==> config.mk <==
export PLATFORM = asap7
export DESIGN_NAME = can_frame_decoder
export DESIGN_NICKNAME = d
export VERILOG_FILES = /design/src/rtl/can_pkg.sv /design/src/rtl/can_destuffer.sv /design/src/rtl/can_frame_decoder.sv
export SDC_FILE = /design/constraint.sdc
export NUM_CORES = 1
export LEC_CHECK = 0
export BUFFER_PORTS_ARGS = -buffer_cell BUFx3_ASAP7_75t_R
export CAP_MARGIN = 20
export CORE_ASPECT_RATIO = 0.6
export CORE_MARGIN = 0.75
export CORE_UTILIZATION = 55
export CORNER = TC
export DETAILED_ROUTE_END_ITERATION = 8
export GPL_TIMING_DRIVEN = 0
export PLACE_DENSITY_LB_ADDON = 0.15
export SYNTH_ARGS = -nofsm -noshare
export SYNTH_HDL_FRONTEND = slang
export SYNTH_SLANG_ARGS = --single-unit
==> constraint.sdc <==
# times in ps, capacitances in fF
create_clock -name clock -period 990 [get_ports clock]
set_input_delay 99 -clock clock [delete_from_list [all_inputs] [get_ports clock]]
set_output_delay 99 -clock clock [all_outputs]
set_load 10 [all_outputs]
==> src/rtl/can_pkg.sv <==
// Shared definitions for the CAN receive path: FSM states, field widths and
// frame timing constants.
package can_pkg;

    typedef enum logic [4:0] {
        S_IDLE,
        S_ID_A,
        S_RTR_SRR,
        S_IDE,
        S_ID_B,
        S_RTR,
        S_R1,
        S_R0,
        S_DLC,
        S_DATA,
        S_CRC,
        S_CRC_DEL,
        S_ACK_SLOT,
        S_ACK_DEL,
        S_EOF,
        S_INTERMISSION,
        S_ERROR
    } can_state_t;

    localparam logic [14:0] CRC_POLY = 15'h4599;

    localparam int unsigned ID_A_W           = 11;
    localparam int unsigned ID_B_W           = 18;
    localparam int unsigned DLC_W            = 4;
    localparam int unsigned DATA_W           = 64;
    localparam int unsigned CRC_W            = 15;
    localparam int unsigned EOF_LEN          = 7;
    localparam int unsigned INTERMISSION_LEN = 3;
    localparam int unsigned ERROR_IDLE       = 11;
    localparam int unsigned STUFF_LIMIT      = 5;

    // Number of DATA bits carried by a frame; remote frames carry none.
    function automatic logic [6:0] data_bits(input logic [3:0] dlc, input logic rtr);
        if (rtr || dlc == 4'd0)
            return 7'd0;
        else if (dlc >= 4'd8)
            return 7'd64;
        else
            return {dlc[2:0], 3'b000};
    endfunction

endpackage

==> src/rtl/can_destuffer.sv <==
// Bit-stuffing tracker: flags stuff bits to be dropped and stuff violations.
// Run length counts every received bit, stuff bits included.
module can_destuffer
    import can_pkg::*;
(
    input  logic clock,
    input  logic reset,
    input  logic bit_event,
    input  logic rx_bit,
    input  logic enable,
    input  logic restart,
    output logic data_valid,
    output logic stuff_error
);

    logic [2:0] run_len;
    logic       run_val;
    logic       stuff_slot;

    assign stuff_slot  = (run_len == 3'(STUFF_LIMIT));
    assign data_valid  = bit_event & ~(enable & stuff_slot);
    assign stuff_error = bit_event & enable & stuff_slot & (rx_bit == run_val);

    always_ff @(posedge clock or negedge reset) begin
        if (!reset) begin
            run_len <= '0;
            run_val <= 1'b1;
        end else if (bit_event) begin
            if (restart || (enable && (stuff_slot || rx_bit != run_val))) begin
                run_len <= 3'd1;
                run_val <= rx_bit;
            end else if (enable) begin
                run_len <= run_len + 3'd1;
            end
        end
    end

endmodule

==> src/rtl/can_frame_decoder.sv <==
// CAN 2.0A/2.0B receive frame decoder: destuffs the sampled bit stream, walks
// the frame fields, holds every decoded field and checks CRC-15 and form.
module can_frame_decoder
    import can_pkg::*;
(
    input  logic                clock,
    input  logic                reset,
    input  logic                rx_bit,
    input  logic                sample_point,
    output logic                field_start_of_frame,
    output logic [ID_A_W-1:0]   field_id_a,
    output logic                rtr_srr_temp,
    output logic                field_ide,
    output logic                field_rtr,
    output logic                field_srr,
    output logic                field_reserved1,
    output logic                field_reserved0,
    output logic [ID_B_W-1:0]   field_id_b,
    output logic [DLC_W-1:0]    field_dlc,
    output logic [DATA_W-1:0]   field_data,
    output logic [CRC_W-1:0]    field_crc,
    output logic                field_crc_delimiter,
    output logic                field_ack_slot,
    output logic                field_ack_delimiter,
    output logic                frame_done,
    output logic                crc_error,
    output logic                stuff_error,
    output logic                form_error
);

    can_state_t        state, state_d;
    logic [6:0]        cnt, cnt_d;
    logic              sp_q, bit_ev, dv, stuff_hit, destuff_en, crc_en, sof_hit;
    logic              done_d, crc_err_d, form_err_d, stuff_err_d, crc_fb;
    logic [CRC_W-1:0]  crc_reg, crc_next, crc_seq_next;
    logic [DLC_W-1:0]  dlc_next;
    logic [6:0]        data_len;

    assign bit_ev     = sample_point & ~sp_q;
    assign destuff_en = state inside {S_ID_A, S_RTR_SRR, S_IDE, S_ID_B, S_RTR, S_R1,
                                      S_R0, S_DLC, S_DATA, S_CRC};
    assign crc_en     = destuff_en && (state != S_CRC);
    // A dominant bit in INTERMISSION is taken as SOF rather than a form error.
    assign sof_hit    = bit_ev & ~rx_bit & ((state == S_IDLE) || (state == S_INTERMISSION));

    can_destuffer u_destuffer (
        .clock       (clock),
        .reset       (reset),
        .bit_event   (bit_ev),
        .rx_bit      (rx_bit),
        .enable      (destuff_en),
        .restart     (sof_hit),
        .data_valid  (dv),
        .stuff_error (stuff_hit)
    );

    assign crc_fb       = rx_bit ^ crc_reg[CRC_W-1];
    assign crc_next     = {crc_reg[CRC_W-2:0], 1'b0} ^ (crc_fb ? CRC_POLY : '0);
    assign crc_seq_next = {field_crc[CRC_W-2:0], rx_bit};
    assign dlc_next     = {field_dlc[DLC_W-2:0], rx_bit};
    assign data_len     = data_bits(field_dlc, field_rtr);

    always_ff @(posedge clock or negedge reset) begin
        if (!reset) begin
            state <= S_IDLE;
            cnt   <= '0;
            sp_q  <= 1'b0;
        end else begin
            state <= state_d;
            cnt   <= cnt_d;
            sp_q  <= sample_point;
        end
    end

    always_comb begin
        state_d     = state;
        cnt_d       = cnt;
        done_d      = 1'b0;
        crc_err_d   = 1'b0;
        form_err_d  = 1'b0;
        stuff_err_d = 1'b0;
        if (stuff_hit) begin
            stuff_err_d = 1'b1;
            state_d     = S_ERROR;
            cnt_d       = '0;
        end else if (dv) begin
            case (state)
                S_IDLE, S_INTERMISSION: begin
                    if (!rx_bit) begin
                        state_d = S_ID_A;
                        cnt_d   = '0;
                    end else if (state == S_INTERMISSION) begin
                        if (cnt == 7'(INTERMISSION_LEN - 1)) begin
                            state_d = S_IDLE;
                            cnt_d   = '0;
                        end else begin
                            cnt_d = cnt + 7'd1;
                        end
                    end
                end
                S_ID_A: begin
                    if (cnt == 7'(ID_A_W - 1)) begin
                        state_d = S_RTR_SRR;
                        cnt_d   = '0;
                    end else begin
                        cnt_d = cnt + 7'd1;
                    end
                end
                S_RTR_SRR: state_d = S_IDE;
                S_IDE:     state_d = rx_bit ? S_ID_B : S_R0;
                S_ID_B: begin
                    if (cnt == 7'(ID_B_W - 1)) begin
                        state_d = S_RTR;
                        cnt_d   = '0;
                    end else begin
                        cnt_d = cnt + 7'd1;
                    end
                end
                S_RTR: state_d = S_R1;
                S_R1:  state_d = S_R0;
                S_R0:  state_d = S_DLC;
                S_DLC: begin
                    if (cnt == 7'(DLC_W - 1)) begin
                        state_d = (data_bits(dlc_next, field_rtr) == 7'd0) ? S_CRC : S_DATA;
                        cnt_d   = '0;
                    end else begin
                        cnt_d = cnt + 7'd1;
                    end
                end
                S_DATA: begin
                    if (cnt == data_len - 7'd1) begin
                        state_d = S_CRC;
                        cnt_d   = '0;
                    end else begin
                        cnt_d = cnt + 7'd1;
                    end
                end
                S_CRC: begin
                    if (cnt == 7'(CRC_W - 1)) begin
                        cnt_d = '0;
                        if (crc_seq_next != crc_reg) begin
                            crc_err_d = 1'b1;
                            state_d   = S_ERROR;
                        end else begin
                            state_d = S_CRC_DEL;
                        end
                    end else begin
                        cnt_d = cnt + 7'd1;
                    end
                end
                S_CRC_DEL, S_ACK_DEL: begin
                    if (!rx_bit) begin
                        form_err_d = 1'b1;
                        state_d    = S_ERROR;
                        cnt_d      = '0;
                    end else begin
                        state_d = (state == S_CRC_DEL) ? S_ACK_SLOT : S_EOF;
                    end
                end
                S_ACK_SLOT: state_d = S_ACK_DEL;
                S_EOF: begin
                    if (!rx_bit) begin
                        form_err_d = 1'b1;
                        state_d    = S_ERROR;
                        cnt_d      = '0;
                    end else if (cnt == 7'(EOF_LEN - 1)) begin
                        done_d  = 1'b1;
                        state_d = S_INTERMISSION;
                        cnt_d   = '0;
                    end else begin
                        cnt_d = cnt + 7'd1;
                    end
                end
                S_ERROR: begin
                    if (!rx_bit) begin
                        cnt_d = '0;
                    end else if (cnt == 7'(ERROR_IDLE - 1)) begin
                        state_d = S_IDLE;
                        cnt_d   = '0;
                    end else begin
                        cnt_d = cnt + 7'd1;
                    end
                end
                default: ;
            endcase
        end
    end

    always_ff @(posedge clock or negedge reset) begin
        if (!reset) begin
            field_start_of_frame <= 1'b0;
            field_id_a           <= '0;
            rtr_srr_temp         <= 1'b0;
            field_ide            <= 1'b0;
            field_rtr            <= 1'b0;
            field_srr            <= 1'b0;
            field_reserved1      <= 1'b0;
            field_reserved0      <= 1'b0;
            field_id_b           <= '0;
            field_dlc            <= '0;
            field_data           <= '0;
            field_crc            <= '0;
            field_crc_delimiter  <= 1'b0;
            field_ack_slot       <= 1'b0;
            field_ack_delimiter  <= 1'b0;
            crc_reg              <= '0;
            frame_done           <= 1'b0;
            crc_error            <= 1'b0;
            stuff_error          <= 1'b0;
            form_error           <= 1'b0;
        end else begin
            frame_done  <= done_d;
            crc_error   <= crc_err_d;
            stuff_error <= stuff_err_d;
            form_error  <= form_err_d;
            if (sof_hit) begin
                field_start_of_frame <= rx_bit;
                field_id_a           <= '0;
                rtr_srr_temp         <= 1'b0;
                field_ide            <= 1'b0;
                field_rtr            <= 1'b0;
                field_srr            <= 1'b0;
                field_reserved1      <= 1'b0;
                field_reserved0      <= 1'b0;
                field_id_b           <= '0;
                field_dlc            <= '0;
                field_data           <= '0;
                field_crc            <= '0;
                field_crc_delimiter  <= 1'b0;
                field_ack_slot       <= 1'b0;
                field_ack_delimiter  <= 1'b0;
                crc_reg              <= '0;
            end else if (dv) begin
                if (crc_en)
                    crc_reg <= crc_next;
                case (state)
                    S_ID_A:    field_id_a <= {field_id_a[ID_A_W-2:0], rx_bit};
                    S_RTR_SRR: rtr_srr_temp <= rx_bit;
                    S_IDE: begin
                        field_ide <= rx_bit;
                        if (rx_bit)
                            field_srr <= rtr_srr_temp;
                        else
                            field_rtr <= rtr_srr_temp;
                    end
                    S_ID_B:     field_id_b <= {field_id_b[ID_B_W-2:0], rx_bit};
                    S_RTR:      field_rtr <= rx_bit;
                    S_R1:       field_reserved1 <= rx_bit;
                    S_R0:       field_reserved0 <= rx_bit;
                    S_DLC:      field_dlc <= dlc_next;
                    S_DATA:     field_data <= {field_data[DATA_W-2:0], rx_bit};
                    S_CRC:      field_crc <= crc_seq_next;
                    S_CRC_DEL:  field_crc_delimiter <= rx_bit;
                    S_ACK_SLOT: field_ack_slot <= rx_bit;
                    S_ACK_DEL:  field_ack_delimiter <= rx_bit;
                    default: ;
                endcase
            end
        end
    end

endmodule

==> flow_summary.yaml, run 1 <==
critical_path:
  worstSetupPathType: "flop to flop"
  endpoint_kind: "flop"
  r2r_slack_ps: 557
  r2r_cells: 9
  critPathLaunchType: "flop"
  worstPathRequired_ps: 1053
  crit_fanout: 10
  critical_path_arrival_ps: 496
  worst_r2r_startpoint: "state[2]$_DFFE_PN0P_"
  r2r-end: "field_data[6]$_DFFE_PN0P_"
synthesis:
  synthArstFlopShare_pct: 100
  synth_cells: 874
  synth_area_sq_um: 125
  ys_warn_count: 1
  synthXorXnorAreaFrac_pct: 3.72
  synth_most_common_cell: "DFFASRHQNx1"
  synth-compound-area-share_pct: 20.1
  yosysTopAreaCell: "DFFASRHQNx1"
  synthSimpleGateAreaFrac_pct: 19.2
  synth_seq_cells: 158
  synthAdderAreaFrac_pct: 0
  synth_area_leaders: "DFFASRHQNx1, OAI21x1, OR3x1, INVx1, AO21x1"
  yosysSeqAreaShare_pct: 47.9
  synth_flop_cell: "DFFASRHQNx1"
  synth_comb_area_leader: "compound AO/OA/AOI/OAI gates"
  syn_area_per_cell_sq_um: 0.143
  ys_types: 36
  netlist_top_cells_count: "DFFASRHQNx1, INVx1, OAI21x1, OR3x1, BUFx2"
  synth_top_area_share_pct: 47.9
power_and_ir_drop:
  p_leak_nw: 154
  switchingPower_mw: 0.0869
  combPwrFrac_pct: 4.2
  clkPwrFrac_pct: 50.6
  internal-power_mw: 0.252
  irDropWorstVdd_uv: 1540
  p_seq_share_pct: 45.2
  power_density_mw_per_mm2: 2230
  power_mw: 0.339
  switching_share_pct: 25.6
sta:
  max_slew_margin_pct: 61.7
  rsz0062_at_grt: "no"
  period_share_pct: 43.7
  finalSetupViolCount: 0
  drv_slew: 0
  setup_tns_ps: 0
  hold_violations: 0
  fin_crit_ps: 433
  clock_skew_ps: 6.39
  max_slew.worst_pin.slew_ps: 122
  fmax_mhz: 2310
finish:
  top_regs: "field_data (64), field_id_b (18)"
  fillers: 1152
  area_growth_pct: 22.0
  largest_reg_flops: 64
  drive_gt1_share_pct: 25.6
  nNetsFinal: 1186
  n_antenna_cell: 0
  max_flop_register: "field_data"
route:
  wl_per_cell_microns: 2.04
  drtPass1Iterations: 4
  via_count: 9269
  via_per_inst: 7.24
  wl_mm: 2.61
  ant_nets: 0
  drt_iter0_drc: 211
  drc: 0
outcome:
  status: "complete, no violations"
cts:
  cts_setup_buffers: 0
  post_cts_resize_count: 0
  cts.sinks: 158
  clkLatencyLatePin_ps: 87
  clk_pin_slew_worst_paths_ps: 17
  cts.path.max_buffers: 2
  ctsHtreeMaxLevel: 4
  postCtsHoldBufs: 0
  numCtsBuffers: 17
  cts_root_buffer: "BUFx4"
  tritoncts: "done"
grt:
  overflow: 0
  first_global_vias: 7976
  grt_pass1_wl_mm: 4.14
  track_usage_pct: 11.6
  grt_max_degree: 55
placement:
  gp_congestion: 0.599
  dp_hpwl_mm: 1.98
  io_buffers: 129
run:
  cap_violations: 0
min_path:
  hp-class: "input port to async pin"
floorplanning:
  chipWidth_microns: 21.0
  coreArea_sq_um: 226
  die_height_microns: 13.2
  dieArea_sq_um: 276
  pin_count: 130
  rows: 43
  initial_core_util_pct: 55.4
-- per-layer routing --
metal	track usage (%)	up-vias	wire length, microns
M2	32.8	5043	1060
M3	19.0	736	1100
M4	3.95	99	387
M1	-	3391	-
M5	2.26	0	54
M7	0	-	0
M6	0	0	0
-- power by group through the flow --
stage | Clock (mW) | Sequential, mW | Combinational, mW
after floorplan | 0 | 0.158 | 0.00780
after global placement | 0 | 0.158 | 0.0123
after detailed placement | 0 | 0.157 | 0.0139
after CTS | 0.173 | 0.154 | 0.0139
after global routing | 0.179 | 0.153 | 0.0152
final | 0.172 | 0.154 | 0.0142
-- worst max path at each step --
stage | slack (ps) | start | cells after the start | endpoint
after floorplan | 614 | rx_bit | 9 | crc_reg[11]$_DFFE_PN0P_
after global placement | 550 | rx_bit | 10 | field_crc_delimiter$_DFFE_PN0P_
after detailed placement | 553 | rx_bit | 10 | crc_reg[10]$_DFFE_PN0P_
after CTS | 563 | state[2]$_DFFE_PN0P_ | 9 | field_data[6]$_DFFE_PN0P_
after global routing | 542 | state[2]$_DFFE_PN0P_ | 9 | field_data[6]$_DFFE_PN0P_
final | 557 | state[2]$_DFFE_PN0P_ | 9 | field_data[6]$_DFFE_PN0P_
-- layout by cell type (no fill, tap or decap), types with 3 or more instances in the layout --
master	count
OR5x1	6
AND3x1	21
NOR3x1	3
OR4x1	10
DFFASRHQNx1	158
NOR2x1	20
INVx3	3
XNOR2x2	19
OA211x2	5
AND2x2	21
NAND2x1	20
TIEHIx1	158
AND4x1	18
AOI21x1	7
OAI22x1	4
BUFx2	45
BUFx3	138
OR3x1	124
AO32x1	6
OA21x2	14
INVx1	145
AND5x1	9
OR2x2	3
OAI21x1	131
BUFx10	20
BUFx6f	4
AO21x1	43
OA31x2	4
XOR2x2	10
-- cell families (layout without fill, tap and decap cells) --
logic type	Yosys count	in the layout
AND/OR/NAND/NOR	260	260
buffers and inverters	206	369
AO/OA/AOI/OAI	220	220
XOR/XNOR	29	29
flip-flops	158	158
other	1	158
-- layout make-up --
class / count / area, sq um / share of cell area, %
multi-input combinational: 509 / 53.7 / 35.3
clock inverter: 9 / 1.27 / 0.832
sequential: 158 / 59.9 / 39.3
timing repair buffer: 132 / 12.5 / 8.21
clock buffer: 22 / 4.36 / 2.86
tap: 86 / 2.51 / 1.64
buffer: 60 / 4.86 / 3.18
inverter: 146 / 6.40 / 4.20
tie: 158 / 6.91 / 4.53
-- critical path: stages (launching register included) --
cell and delay, ps:
DFFASRHQNx1 78, BUFx4f 36, OAI21x1 13, AOI211x1 66
AOI21x1 51, BUFx6f 35, OAI21x1 35, BUFx3 42
OR3x1 37, OAI21x1 10
-- per-stage QoR --
step	worst slack [ps]	hold slack (ps)	utilization, %	instances	cell area [sq um]
after global placement	550	56.7	64.5	1246	146
after global routing	542	8.55	67.5	1280	152
after detailed placement	553	56.6	65.1	1249	147
after floorplan	614	54.8	-	1031	132
final	557	10.4	67.5	1280	152
after CTS	563	11.2	67.5	1280	152
(Power assumes the default switching activity.)
==> run 2: changes to the inputs <==
Settings changed: CORE_UTILIZATION 55 to 53.
Clock period 990 ps to 360 ps, I/O delays scaled along.
==> run 2 against run 1 <==
The flow now finishes with violations (negative setup slack). Clock power rose to 2.7 times the previous value. Hold slack worse by 2.5 ps. Sequential share of layout area down 0.76 points. Critical path depth unchanged. Combinational power increased to 2.9 times the previous value. Core utilization increased by 0.20 points. Cell area up 2.0%.
==> flow_summary.yaml, run 2 (same netlist as run 1, synthesis figures left out) <==
outcome:
  status: "finished with violations"
  failed_checks: "negative setup slack"
cts:
  numCtsBuffers: 17
  cts_root_buffer: "BUFx4"
  clkLatencyLatePin_ps: 87
  cts.path.max_buffers: 2
  ctsHtreeMaxLevel: 4
  clk_pin_slew_worst_paths_ps: 17
  tritoncts: "done"
  cts.sinks: 158
sta:
  period_share_pct: 103
  finalSetupViolCount: 5
  fin_crit_ps: 370
  max_slew.worst_pin.slew_ps: 208
  fmax_mhz: 2700
  final.setup.worst_slack_ps: -9.91
  rsz0062_at_grt: "yes"
  clock_skew_ps: 6.36
  drv_slew: 0
  setup_tns_ps: -29.4
  max_slew_margin_pct: 35.1
  hold_violations: 0
placement:
  io_buffers: 129
  placed_area_sq_um: 147
  gp_congestion: 0.591
  dp_hpwl_mm: 2.01
route:
  drc: 0
  via_count: 9605
  via_per_inst: 7.35
  wl_per_cell_microns: 2.08
  ant_nets: 0
  drtPass1Iterations: 4
  drt_iter0_drc: 248
  wl_mm: 2.72
critical_path:
  worstPathRequired_ps: 438
  cpPeakStageDelay_ps: 61
  r2r_slack_ps: -10
  r2r_cells: 9
  startpoint: "state[0]$_DFFE_PN0P_"
  crit_family: "simple AND/OR/NAND/NOR gates"
  worstSetupPathType: "flop to flop"
  endpoint_kind: "flop"
  critical_path_arrival_ps: 448
  cp_slowest_cell: "DFFASRHQNx1"
  critPathLaunchType: "flop"
  worst_r2r_startpoint: "state[0]$_DFFE_PN0P_"
  crit_end: "state[1]$_DFFE_PN0P_"
  r2r-end: "state[1]$_DFFE_PN0P_"
  worst-path-stages: 9
  crit_fanout: 10
  path_cells: "BUFx6f > AND2x2 > AND4x1 > AO22x1 > OR5x1 > AO21x2 > BUFx6f > OR5x1 > AND3x2"
  cp_num_buf_inv: 2
finish:
  fillers: 1244
  multi_input_area_sq_um: 54.1
  top_regs: "field_data (64), field_id_b (18)"
  fin_area_sq_um: 155
  max_flop_register: "field_data"
  final_core_util_pct: 67.7
  seqCellArea_sq_um: 59.9
  largest_reg_flops: 64
  layout_common_cells: "DFFASRHQNx1, TIEHIx1, BUFx3"
  drive_gt1_share_pct: 28.0
  n_antenna_cell: 0
  area_growth_pct: 24.4
  nNetsFinal: 1211
power_and_ir_drop:
  power_density_mw_per_mm2: 5930
  combPwrFrac_pct: 4.4
  switchingPower_mw: 0.252
  switching_share_pct: 27.4
  clkPwrFrac_pct: 49.8
  p_leak_nw: 161
  irDropWorstVdd_uv: 3770
  p_seq_share_pct: 45.8
  internal-power_mw: 0.669
floorplanning:
  rows: 43
  dieArea_sq_um: 286
  coreArea_sq_um: 229
  initial_core_util_pct: 54.4
  pin_count: 130
  die_height_microns: 13.4
  chipWidth_microns: 21.3
grt:
  grt_pass1_wl_mm: 4.25
  track_usage_pct: 11.6
  first_global_vias: 8183
  overflow: 0
  grt_max_degree: 67
min_path:
  hp-class: "input port to flop"
run:
  cap_violations: 0
[run 2: power by group through the flow]
stage / registers (mW) / clock network [mW] / logic, mW
finish: 0.422 / 0.459 / 0.0410
global route: 0.421 / 0.479 / 0.0440
CTS: 0.422 / 0.463 / 0.0385
detailed placement: 0.433 / 0 / 0.0372
global placement: 0.435 / 0 / 0.0338
floorplan: 0.433 / 0 / 0.0213
[run 2: how the worst min path moves through the flow]
| stage | start | end | slack [ps] | depth (start not counted) |
|---|---|---|---|---|
| 2_1_floorplan | reset | u_destuffer.run_val$_DFFE_PN1P_ | 9 | 0 |
| 3_3_place_gp | sample_point | sp_q$_DFF_PN0_ | 42 | 1 |
| 4_1_cts | sample_point | sp_q$_DFF_PN0_ | 0.8 | 4 |
| 6_report | rx_bit | frame_done$_DFF_PN0_ | 8 | 3 |
| 5_1_grt | rx_bit | frame_done$_DFF_PN0_ | 3 | 3 |
| 3_5_place_dp | sample_point | sp_q$_DFF_PN0_ | 42 | 1 |
[run 2: repair_timing]
action | 4_1_cts | 5_1_grt
setup endpoints to repair | 149 | 107
gates resized for setup | 12 | 25
pin swaps | 3 | 2
setup buffers | 8 | 9
hold endpoints to repair | 44 | 2
gates cloned | 1 | 0
hold buffers | 6 | 2
[run 2: final cells by class]
type	instances	share of cell area, %
inverter	146	4.13
sequential	158	38.5
multi-input combinational	509	34.8
clock inverter	12	1.03
clock buffer	20	2.46
timing repair buffer	157	9.38
tap	86	1.61
buffer	60	3.58
tie	158	4.45
[run 2: metal layers]
layer	track usage (%)	vias to the layer above	wire length [microns]
M1	-	3441	-
M3	19.6	809	1170
M2	32.0	5242	1080
M4	3.51	109	396
M6	0	0	0
M5	2.64	4	67
M7	0	-	0
[run 2: per-stage QoR]
step,setup WS (ps),power (mW),hold WS [ps],instances
final,-9.91,0.922,7.86,1306
after global placement,-61.5,0.469,42.2,1246
after global routing,-14.6,0.945,3.02,1306
after CTS,-6.52,0.924,0.828,1295
after floorplan,-2.22,0.454,9.33,1031
after detailed placement,-59.7,0.470,42.4,1248
[run 2: worst reg2reg max path, delay by kind of cell (launching register included)]
kind	cells	stage delay [ps]
flip-flops	1	61
buffers and inverters	2	49
AO/OA/AOI/OAI	2	71
AND/OR/NAND/NOR	5	181
==> run 3: changes to the inputs <==
Settings changed: CELL_PAD_IN_SITES_DETAIL_PLACEMENT set to 1, CELL_PAD_IN_SITES_GLOBAL_PLACEMENT set to 2, CORE_UTILIZATION 53 to 36.
==> run 3 against run 2 <==
The run still ends with negative setup slack unresolved. Non-clock buffer count up 5. Clock-buffer cell count decreased by 1. Hold slack got worse by 3.3 ps. First-iteration DRC count increased by 6.5%. Combinational power up 2%. Cell area grew 3.1%. Register-to-register slack about the same. Power rose by 18%. Clock power is 35% higher. Critical endpoint is now state[3]$_DFFE_PN0P_. Largest cell class unchanged.
==> flow_summary.yaml, run 3 (same netlist as run 1, synthesis figures left out) <==
critical_path:
  cpPeakStageDelay_ps: 71
  crit_fanout: 6
  r2r-end: "state[3]$_DFFE_PN0P_"
  critical_path_arrival_ps: 439
  crit_path_frequent_cell: "OR4x1"
  worstSetupPathType: "flop to flop"
  worstPathRequired_ps: 430
  critPathLaunchType: "flop"
  startpoint: "cnt[0]$_DFFE_PN0P_"
  endpoint_kind: "flop"
  path_cells: "OR3x1 > AO21x1 > OR4x1 > OR4x1 > AO21x2 > BUFx6f > OR5x1 > AND3x2"
  cp_num_buf_inv: 1
  r2r_slack_ps: -9
  crit_family: "simple AND/OR/NAND/NOR gates"
  r2r_cells: 8
  cp_slowest_cell: "DFFASRHQNx1"
  worst_r2r_startpoint: "cnt[0]$_DFFE_PN0P_"
sta:
  hold_violations: 0
  hold_slack_ps: 4.53
  max_slew_margin_pct: 25.3
  rsz0062_at_grt: "yes"
  finalSetupViolCount: 4
  clock_skew_ps: 8.54
  final.setup.worst_slack_ps: -8.82
  fmax_mhz: 2710
  max_slew.worst_pin.slew_ps: 239
  setup_tns_ps: -22.2
  fin_crit_ps: 369
  drv_slew: 0
  period_share_pct: 102
placement:
  dp_hpwl_mm: 2.23
  io_buffers: 129
  placed_area_sq_um: 147
  gp_congestion: 0.548
  placedCellCount: 1268
power_and_ir_drop:
  p_seq_share_pct: 39.0
  clkPwrFrac_pct: 57.2
  combPwrFrac_pct: 3.9
  internal-power_mw: 0.793
  irDropWorstVdd_uv: 3060
  switchingPower_mw: 0.293
  power_density_mw_per_mm2: 6780
  switching_share_pct: 27.0
  p_leak_nw: 167
cts:
  clk_pin_slew_worst_paths_ps: 14
  clkLatencyLatePin_ps: 82
  numCtsBuffers: 17
  ctsHtreeMaxLevel: 4
  cts.sinks: 158
  tritoncts: "done"
  cts_root_buffer: "BUFx8"
  cts.path.max_buffers: 2
route:
  drc: 0
  via_count: 9413
  via_per_inst: 7.07
  drtPass1Iterations: 4
  drt_iter0_drc: 264
  wl_per_cell_microns: 2.29
  wl_mm: 3.05
  ant_nets: 0
floorplanning:
  die_height_microns: 15.9
  dieArea_sq_um: 407
  chipWidth_microns: 25.6
  rows: 53
  coreArea_sq_um: 344
  initial_core_util_pct: 36.3
  pin_count: 130
min_path:
  hp-class: "input port to async pin"
outcome:
  status: "finished with violations"
  failed_checks: "negative setup slack"
finish:
  layout_common_cells: "DFFASRHQNx1, TIEHIx1, BUFx3"
  n_antenna_cell: 0
  largest_reg_flops: 64
  fin_area_sq_um: 160
  nNetsFinal: 1217
  max_flop_register: "field_data"
  multi_input_area_sq_um: 54.9
  area_growth_pct: 28.2
  fillers: 2236
  top_regs: "field_data (64), field_id_b (18)"
  instances_no_fill: 1332
  seqCellArea_sq_um: 59.9
  drive_gt1_share_pct: 28.9
grt:
  overflow: 0
  first_global_vias: 8437
  track_usage_pct: 9.27
  grt_max_degree: 58
  grt_pass1_wl_mm: 4.68
run:
  cap_violations: 0
-- run 3: cell type report --
| cell class | instances | area share (%) |
|---|---|---|
| tap | 106 | 1.93 |
| buffer | 60 | 3.58 |
| tie | 158 | 4.31 |
| inverter | 146 | 4.00 |
| sequential | 158 | 37.4 |
| multi-input combinational | 510 | 34.3 |
| clock buffer | 19 | 3.55 |
| timing repair buffer | 162 | 9.53 |
| clock inverter | 13 | 1.42 |
-- run 3: tightest hold or removal path: stages --
cell and delay [ps]:
BUFx2 13, BUFx2 16, BUFx5 20, BUFx24 25
-- run 3: power groups by stage --
stage | Clock [mW] | Sequential (mW) | Combinational, mW
floorplan | 0 | 0.433 | 0.0213
CTS | 0.630 | 0.424 | 0.0396
global route | 0.650 | 0.423 | 0.0451
detailed placement | 0 | 0.433 | 0.0378
global placement | 0 | 0.435 | 0.0344
finish | 0.621 | 0.424 | 0.0418
-- run 3: how the worst max path moves through the flow --
stage                                 endpoint  cells past startpoint
finish                    state[3]$_DFFE_PN0P_                      8
global route              state[3]$_DFFE_PN0P_                     10
CTS                       state[3]$_DFFE_PN0P_                     10
detailed placement  field_data[47]$_DFFE_PN0P_                      9
global placement    field_data[62]$_DFFE_PN0P_                      9
floorplan              crc_reg[11]$_DFFE_PN0P_                     10
-- run 3: stage by stage --
step / worst slack (ps) / power [mW] / util [%]
after floorplan: -2.22 / 0.454 / -
after global placement: -59.6 / 0.470 / 42.5
after detailed placement: -60.3 / 0.471 / 42.8
after CTS: -7.22 / 1.09 / 46.0
after global routing: -13.7 / 1.12 / 46.6
final: -8.82 / 1.09 / 46.6
-- run 3: layer usage --
metal,wire length [microns],vias to the layer above,GRT usage [%]
M5,90,0,2.29
M6,0,0,0
M3,1350,428,16.4
M4,213,111,2.65
M1,-,3454,-
M2,1400,5420,24.4
M7,0,-,0
-- run 3: what timing repair did --
item / in CTS / in global routing
setup buffers: 15 / 7
cloned: 2 / 2
gates resized for setup: 30 / 23
hold buffers: 6 / 0
endpoints found under the hold margin: 51 / 0
setup endpoints to repair: 151 / 111
pin swaps: 5 / 10
